<file path="src/rtl/leb128_pkg.sv">
// Shared definitions for the LEB128 encoder and decoder blocks.
package leb128_pkg;

  // Controller states common to the streaming encoder and decoder.
  typedef enum logic {
    IDLE,
    EMIT
  } state_t;

  // Maximum number of LEB128 bytes needed for a w-bit value: ceil(w/7).
  function automatic int leb128_nbytes(input int w);
    return (w + 6) / 7;
  endfunction

endpackage

</file>
<file path="src/rtl/leb128_len.sv">
// Combinational LEB128 length calculator: number of bytes a value encodes to.
module leb128_len
  import leb128_pkg::*;
#(
  parameter  int W      = 32,
  parameter  bit SIGNED = 1'b0,
  localparam int NB     = leb128_nbytes(W),
  localparam int LW     = $clog2(NB + 1)
) (
  input  logic [W-1:0]  value,
  output logic [LW-1:0] len
);

  localparam int EW = NB * 7;

  logic          sign;
  logic [EW-1:0] ext;

  // Extend the value to a whole number of 7-bit chunks, then find the byte count.
  always_comb begin
    // NOTE: len is given a default before the loops so no latch is inferred.
    len  = LW'(1);
    sign = SIGNED ? value[W-1] : 1'b0;
    ext  = {EW{sign}};
    ext[W-1:0] = value;
    if (SIGNED) begin
      // Smallest k whose bits [EW-1 : 7k-1] are all copies of the sign bit.
      // The property is monotonic in k, so the last hit of a descending scan wins.
      len = LW'(NB);
      for (int k = NB - 1; k >= 1; k--) begin
        if ((ext >> (7 * k - 1)) == ({EW{sign}} >> (7 * k - 1))) begin
          len = LW'(k);
        end
      end
    end else begin
      // Highest nonzero chunk index + 1, at least one byte.
      for (int i = 1; i < NB; i++) begin
        if (ext[7*i +: 7] != 7'd0) begin
          len = LW'(i + 1);
        end
      end
    end
  end

endmodule

</file>
<file path="src/rtl/leb128_enc_stream.sv">
// Streaming LEB128 encoder: one W-bit value in, its byte string out one byte per cycle.
module leb128_enc_stream
  import leb128_pkg::*;
#(
  parameter  int W      = 32,
  parameter  bit SIGNED = 1'b0,
  localparam int NB     = leb128_nbytes(W),
  localparam int LW     = $clog2(NB + 1)
) (
  input  logic          clk,
  input  logic          rst_n,
  input  logic [W-1:0]  in_data,
  input  logic          in_valid,
  output logic          in_ready,
  output logic [7:0]    out_data,
  output logic          out_valid,
  input  logic          out_ready,
  output logic          out_last,
  output logic [LW-1:0] out_len
);

  localparam int EW = NB * 7;

  state_t        state;
  logic [EW-1:0] sreg;
  logic [LW-1:0] idx;
  logic [EW-1:0] in_ext;
  logic [LW-1:0] in_len;
  logic          accept;
  logic          advance;
  logic [LW:0]   next_pos;
  logic          last_next;

  leb128_len #(
    .W      (W),
    .SIGNED (SIGNED)
  ) u_len (
    .value (in_data),
    .len   (in_len)
  );

  // Sign- or zero-extend the incoming value to whole 7-bit chunks.
  always_comb begin
    in_ext = {EW{SIGNED ? in_data[W-1] : 1'b0}};
    in_ext[W-1:0] = in_data;
  end

  // A new value is taken when idle or on the final-byte handshake (no bubble).
  assign in_ready  = (state == IDLE) | ((state == EMIT) & out_valid & out_ready & out_last);
  assign accept    = in_valid & in_ready;
  assign advance   = out_valid & out_ready & ~out_last;
  // Byte position after the advance is idx+1; it is the last one when idx+2 == len.
  assign next_pos  = {1'b0, idx} + (LW + 1)'(2);
  assign last_next = (next_pos == {1'b0, out_len});

  // Encoder FSM with registered byte, last flag and length outputs.
  always_ff @(posedge clk or negedge rst_n) begin
    // NOTE: non-blocking assignments so every register updates from pre-edge values.
    if (!rst_n) begin
      state     <= IDLE;
      sreg      <= '0;
      idx       <= '0;
      out_valid <= 1'b0;
      out_last  <= 1'b0;
      out_data  <= 8'h00;
      out_len   <= '0;
    end else if (accept) begin
      state     <= EMIT;
      sreg      <= in_ext >> 7;
      idx       <= '0;
      out_valid <= 1'b1;
      out_data  <= {in_len != LW'(1), in_ext[6:0]};
      out_last  <= (in_len == LW'(1));
      out_len   <= in_len;
    end else if (advance) begin
      sreg     <= sreg >> 7;
      idx      <= idx + LW'(1);
      out_data <= {~last_next, sreg[6:0]};
      out_last <= last_next;
    end else if (out_valid && out_ready) begin
      // Final byte taken with no follow-on value.
      state     <= IDLE;
      out_valid <= 1'b0;
      out_last  <= 1'b0;
    end
  end

endmodule
</file>
<file path="config.mk">
export PLATFORM = asap7
export DESIGN_NAME = leb128_enc_stream
export DESIGN_NICKNAME = d
export VERILOG_FILES = /design/src/rtl/leb128_pkg.sv /design/src/rtl/leb128_len.sv /design/src/rtl/leb128_enc_stream.sv
export SDC_FILE = /design/constraint.sdc
export NUM_CORES = 1
export LEC_CHECK = 0
export ABC_AREA = 1
export BUFFER_PORTS_ARGS = -buffer_cell BUFx4_ASAP7_75t_R
export CAP_MARGIN = 25
export CORE_MARGIN = 2
export CORE_UTILIZATION = 51
export CORNER = BC
export CTS_CLUSTER_DIAMETER = 30
export DETAILED_ROUTE_END_ITERATION = 16
export HOLD_SLACK_MARGIN = 15.0
export PLACE_DENSITY = 0.78
export SYNTH_ARGS = -nofsm -noshare
export SYNTH_HDL_FRONTEND = slang
export SYNTH_HIERARCHICAL = 1
export SYNTH_MINIMUM_KEEP_SIZE = 0
export SYNTH_SLANG_ARGS = --single-unit
</file>
<file path="constraint.sdc">
# times in ps, capacitances in fF
create_clock -name clk -period 180 [get_ports clk]
set_clock_uncertainty 20 [all_clocks]
set_input_delay 0 -clock clk [delete_from_list [all_inputs] [get_ports clk]]
set_output_delay 0 -clock clk [all_outputs]
set_load 5 [all_outputs]
</file>
# After elaboration in Yosys (flattened, before gate mapping)
# Cells that the tools add are included.
totals:
  ff_bits: 51
  input_bits: 36
  output_inout_bits: 14
  wordCells: 44
op_classes:
  add_sub_neg: 2
  eq_ne: 4
  mux: 15
  bitwise_logic: 8
  reduce_logical: 9
op_table:
  columns: ["op", "count"]
  rows:
  - ["two-way mux 35 bit", 2]
  - ["nonzero test 7 bit", 3]
  - ["two-way mux 8 bit", 2]
  - ["two-way mux 3 bit", 4]
  - ["two-way mux 1 bit", 5]
  - ["adder 3 x 2 -> 4 bit (second input constant)", 1]
  - ["AND 1 bit", 4]
  - ["equality test 4 x 3 -> 1 bit", 1]
  - ["two-way mux 2 bit", 2]
  - ["nonzero test 2 bit", 2]
  - ["nonzero test 4 bit", 1]
  - ["adder 3 x 1 -> 3 bit (second input constant)", 1]
  - ["equality test 3 x 1 -> 1 bit (second input constant)", 1]
  - ["!= test 3 x 1 -> 1 bit (second input constant)", 1]
  - ["NOT 1 bit", 3]
  - ["nonzero test 3 bit", 1]
  - ["!= test 2 bit (second input constant)", 1]
  - ["AND reduction 2 bit", 1]
  - ["logical AND 1 bit", 1]
  - ["bitwise OR 1 bit", 1]

# Longest topological paths before layout
logic_depth:
  word_depth: 7
  depth_mapped: 10
  mapped_depth_nobuf: 10

# By module
# Netlist, hierarchy kept.
modules_own_cells:
  columns: ["mod", "instances", "cells_each", "area_each_um2", "seq_area_each_um2"]
  rows:
  - ["leb128_enc_stream", 1, 214, 32.076, 15.542]
  - ["leb128_len", 1, 25, 3.018, 0.000]

# Least setup slack after synthesis
# Ideal clock, no wire load.
synth_path:
  kind: "register to register"
  from: "register state"
  to: "register out_data[0]"
  setup_ps: 15.3
  t_arrival_ps: 177.8
  required_ps: 144.7
  slack_ps: -33.0
  path_stages_with_launch: 7
  path_buffers: 1
  synth_period_minus_slack_ps: 213.0
  path_cell_list: "DFFASRHQNx1 > INVx4 > OAI21x1 > NAND2x2 > NAND2x2 > BUFx6f > OAI21x1"
synth_between:
  elab_chain_len: 5
  elab_cells_between_ends: 8
  cone_classes: "mux (1); bitwise (6); reduce/logical (1)"
synth_lines:
  columns: ["item", "line", "rtl"]
  rows:
  - ["start, declared", "leb128_enc_stream.sv:24", "state_t state;"]
  - ["start signal, assigned", "leb128_enc_stream.sv:60", "state <= IDLE;"]
  - ["start signal, assigned", "leb128_enc_stream.sv:68", "state <= EMIT;"]
  - ["start signal, assigned", "leb128_enc_stream.sv:82", "state <= IDLE;"]
  - ["AND 1 bit", null, null]
  - ["AND 1 bit", "leb128_enc_stream.sv:49", "assign in_ready = (state == IDLE) | ((state == EMIT) & out_valid & out_ready & out_last);"]
  - ["bitwise OR 1 bit (*)", "leb128_enc_stream.sv:49", null]
  - ["via in_ready", "leb128_enc_stream.sv:14", "output logic in_ready,"]
  - ["AND 1 bit (*)", "leb128_enc_stream.sv:50", "assign accept = in_valid & in_ready;"]
  - ["two-way mux 8 bit / nonzero test 2 bit (equally long branches)", null, null]
  - ["end signal, assigned", "leb128_enc_stream.sv:72", "out_data <= {in_len != LW'(1), in_ext[6:0]};"]
  - ["end signal, assigned", "leb128_enc_stream.sv:78", "out_data <= {~last_next, sreg[6:0]};"]
  - ["end, declared", "leb128_enc_stream.sv:15", "output logic [7:0] out_data,"]
# Mark *: on every way through the listed nets, which the timed path passes. The rest lies on a longest branch.
# A chain may end at the register's enable or synchronous reset.

# Final worst setup path
layout_path:
  from: "register state"
  to: "register sreg[8]"
layout_between:
  elab_chain_len: 5
  elab_cells_between_ends: 8
  cone_classes: "mux (1); bitwise (6); reduce/logical (1)"
layout_lines:
  columns: ["item", "line", "rtl"]
  rows:
  - ["AND 1 bit", null, null]
  - ["AND 1 bit", "leb128_enc_stream.sv:49", null]
  - ["bitwise OR 1 bit", "leb128_enc_stream.sv:49", null]
  - ["AND 1 bit", "leb128_enc_stream.sv:50", null]
  - ["two-way mux 35 bit / nonzero test 2 bit (equally long branches)", null, null]
  - ["end signal, assigned", "leb128_enc_stream.sv:69", "sreg <= in_ext >> 7;"]
  - ["end signal, assigned", "leb128_enc_stream.sv:76", "sreg <= sreg >> 7;"]
  - ["end, declared", "leb128_enc_stream.sv:25", "logic [EW-1:0] sreg;"]
# Parallel ways exist; a longest one is shown, timed or not.

==> metrics.yaml <==
outcome: "finished, violations left"
violations: "negative setup slack"
fmax_mhz: 5248
slew_headroom: 0.5367
io_pins: 50
syn_avg_cell_area_um2: 0.1468
maxCapViolCount: 0
internal_power_mw: 1.059
area_delta_synth_final_pct: 68.38
port_buffers: 49
cts_root_buf: "BUFx2"
syn-cell-area_um2: 35.09
pwr-share-seq: 0.343
rr_worst_depth: 6
layout_setup_ws_ps: -10.56
synth_warnings: 33
grt.total_usage: 0.07016
power_mw: 1.817
p_sw_frac: 0.4170
die_w_um: 12.30
drc: 0
period_share: 1.059
place_inst: 395
worstSetupPathType: "reg2reg"
p_leak_nw: 31.06
drtIter0Drc: 84
finalSetupViolCount: 34
grt_max_degree: 42
p_switching_mw: 0.7577
vias: 3630
fin_cells: 587
fin_util: 0.8888
worstSetupStartpointType: "register"
fin_setup_tns_ps: -235.3
syn_inst: 239
htree_num_levels: 2
firstDrtPassIters: 4
dieHeight_um: 12.30
ys_ff_latch: 41
clock-sinks: 41
routed_wirelength_mm: 1.185
dp_hpwl_um: 562.4
routedWlPerCell_um: 2.019
grt_first_pass_wirelength_mm: 1.402
num-nets-final: 563
clk_pin_slew_ps: 26
coreArea_um2: 66.48
crit_fanout: 8
hold_depth: 8
pwr-share-comb: 0.558
fin_crit_ps: 190.6
critPathCaptureType: "register"
grt.overflow.total: 0
place_congestion: 0.5457
start_util: 0.5278
fp.dieArea_um2: 151.2
worst_slew_pin_slew_ps: 148.2
synth.distinct_cells: 29
final_layout_size_suffix_gt1_frac: 0.5560
num_antenna_cells: 0
min_path_type: "in2reg"
crit_required_ps: 187
max-vdd-ir-drop_mv: 8.177
via_per_inst: 6.184
final_common_cell: "BUFx2"
cts_buffer_depth: 2
clock_latency_ps: 41
rsz0062_at_grt: "true"
async_reset_ff_frac: 1.000
report.final.slew_viol_count: 0
synth-main-ff-cell: "DFFASRHQNx1"
ys_seq_area_frac: 0.4429
grt_pass1_vias: 2856
antenna_left: 0
cts_tree: "done"
cts_made_buffers: 5
cp.arrival_ps: 197
hold_violations: 0
core.rowCount: 30
layout_common_cells: "189 x BUFx2, 48 x BUFx4, 41 x DFFASRHQNx1, 41 x TIEHIx1, 33 x INVx1"
clkPwrFrac: 0.099
p_per_area_nw_per_um2: 30750
[logic make-up after synthesis]
group                     after synthesis  synth area share
AOI/OAI and AO/OA                      75            0.2559
xor gates and xnor gates                3           0.01371
buffers and inverters                  50           0.07935
DFF                                    41            0.4429
other                                   1          0.001246
and+or+nand+nor                        69            0.2069
[power groups by stage]
stage          Sequential (mW)  Clock [mW]  Combinational, mW
2_1_floorplan            0.596           0              0.676
3_3_place_gp             0.624           0              0.873
3_5_place_dp             0.624           0              0.883
4_1_cts                  0.614       0.176              0.942
5_1_grt                  0.630       0.188               1.05
6_report                 0.623       0.180               1.01
[cell type report]
type / count / area [µm²]
Multi-Input combinational cell: 147 / 16.85
Sequential cell: 41 / 15.54
Fill cell: 196 / 7.392
Timing Repair Buffer: 254 / 20.81
Clock buffer: 7 / 0.6124
Inverter: 37 / 1.735
Tie cell: 41 / 1.793
Tap cell: 60 / 1.750
[sequential cells by signal (all words and copies together), names as in the netlist]
| register | count |
|---|---|
| state | 1 |
| out_last | 1 |
| sreg | 25 |
| idx | 3 |
| out_data | 8 |
| out_len | 3 |
[path summary, 6_finish.rpt]
path	from	slack [ps]	to
setup / recovery	state$_DFFE_PN0P_	-11	sreg[8]$_DFFE_PN0P_
setup reg to reg	state$_DFFE_PN0P_	-11	sreg[8]$_DFFE_PN0P_
hold / removal	in_data[0]	16	out_data[0]$_DFFE_PN0P_
max in group asynchronous	rst_n	79	out_data[2]$_DFFE_PN0P_
hold reg to reg	sreg[13]$_DFFE_PN0P_	19	sreg[13]$_DFFE_PN0P_
min in group asynchronous	rst_n	23	sreg[5]$_DFFE_PN0P_
[Yosys cell counts (2+ instances only)]
master        n  area share
INVx4         2      0.0050
INVx2         2      0.0033
BUFx3         2      0.0050
NOR2x2        3       0.012
BUFx2        10       0.021
DFFASRHQNx1  41        0.44
AOI21x1      19       0.063
AND2x2        3      0.0075
NAND2x1       8       0.020
NAND2x2       3       0.012
AO22x1        7       0.026
OAI21x1      18       0.060
AOI22x1      14       0.058
NOR3x1        3       0.014
XOR2x2        2      0.0091
OA21x2       11       0.032
AND3x1        2      0.0050
AO21x1        5       0.012
OR4x1        12       0.035
NOR2x1       31       0.077
INVx1        33       0.041
[repair_timing]
item	in CTS	in global routing
resized for setup	2	3
pin swaps	2	2
setup buffers	1	1
hold buffers	104	80
endpoints found under the setup margin	34	39
endpoints found under the hold margin	82	26
[worst max-delay path, cell delays in order (launching register included)]
cell and delay (ps):
DFFASRHQNx1 61, INVx4 12, OAI21x1 14, NAND2x2 18
BUFx3 23, NOR2x1 13, AOI21x1 12
[metrics by stage]
step | cell area, µm² | setup WS (ps) | hold WS, ps
after global placement | 44.82 | -3.246 | -4.101
final | 59.09 | -10.56 | 15.62
after CTS | 53.17 | -6.305 | -21.57
after global routing | 59.09 | -13.91 | 15.15
after floorplan | 36.92 | -31.68 | -36.90
after detailed placement | 44.82 | -5.796 | -5.005
[routing by layer]
| metal | up-vias | wire [µm] | track usage |
|---|---|---|---|
| M7 | - | 0 | 0 |
| M6 | 0 | 0 | 0 |
| M5 | 0 | 51 | 0.02169 |
| M4 | 48 | 136 | 0.02433 |
| M3 | 354 | 642 | 0.1445 |
| M2 | 1901 | 355 | 0.1501 |
| M1 | 1327 | - | - |
Power figures use the tool's default switching activity.
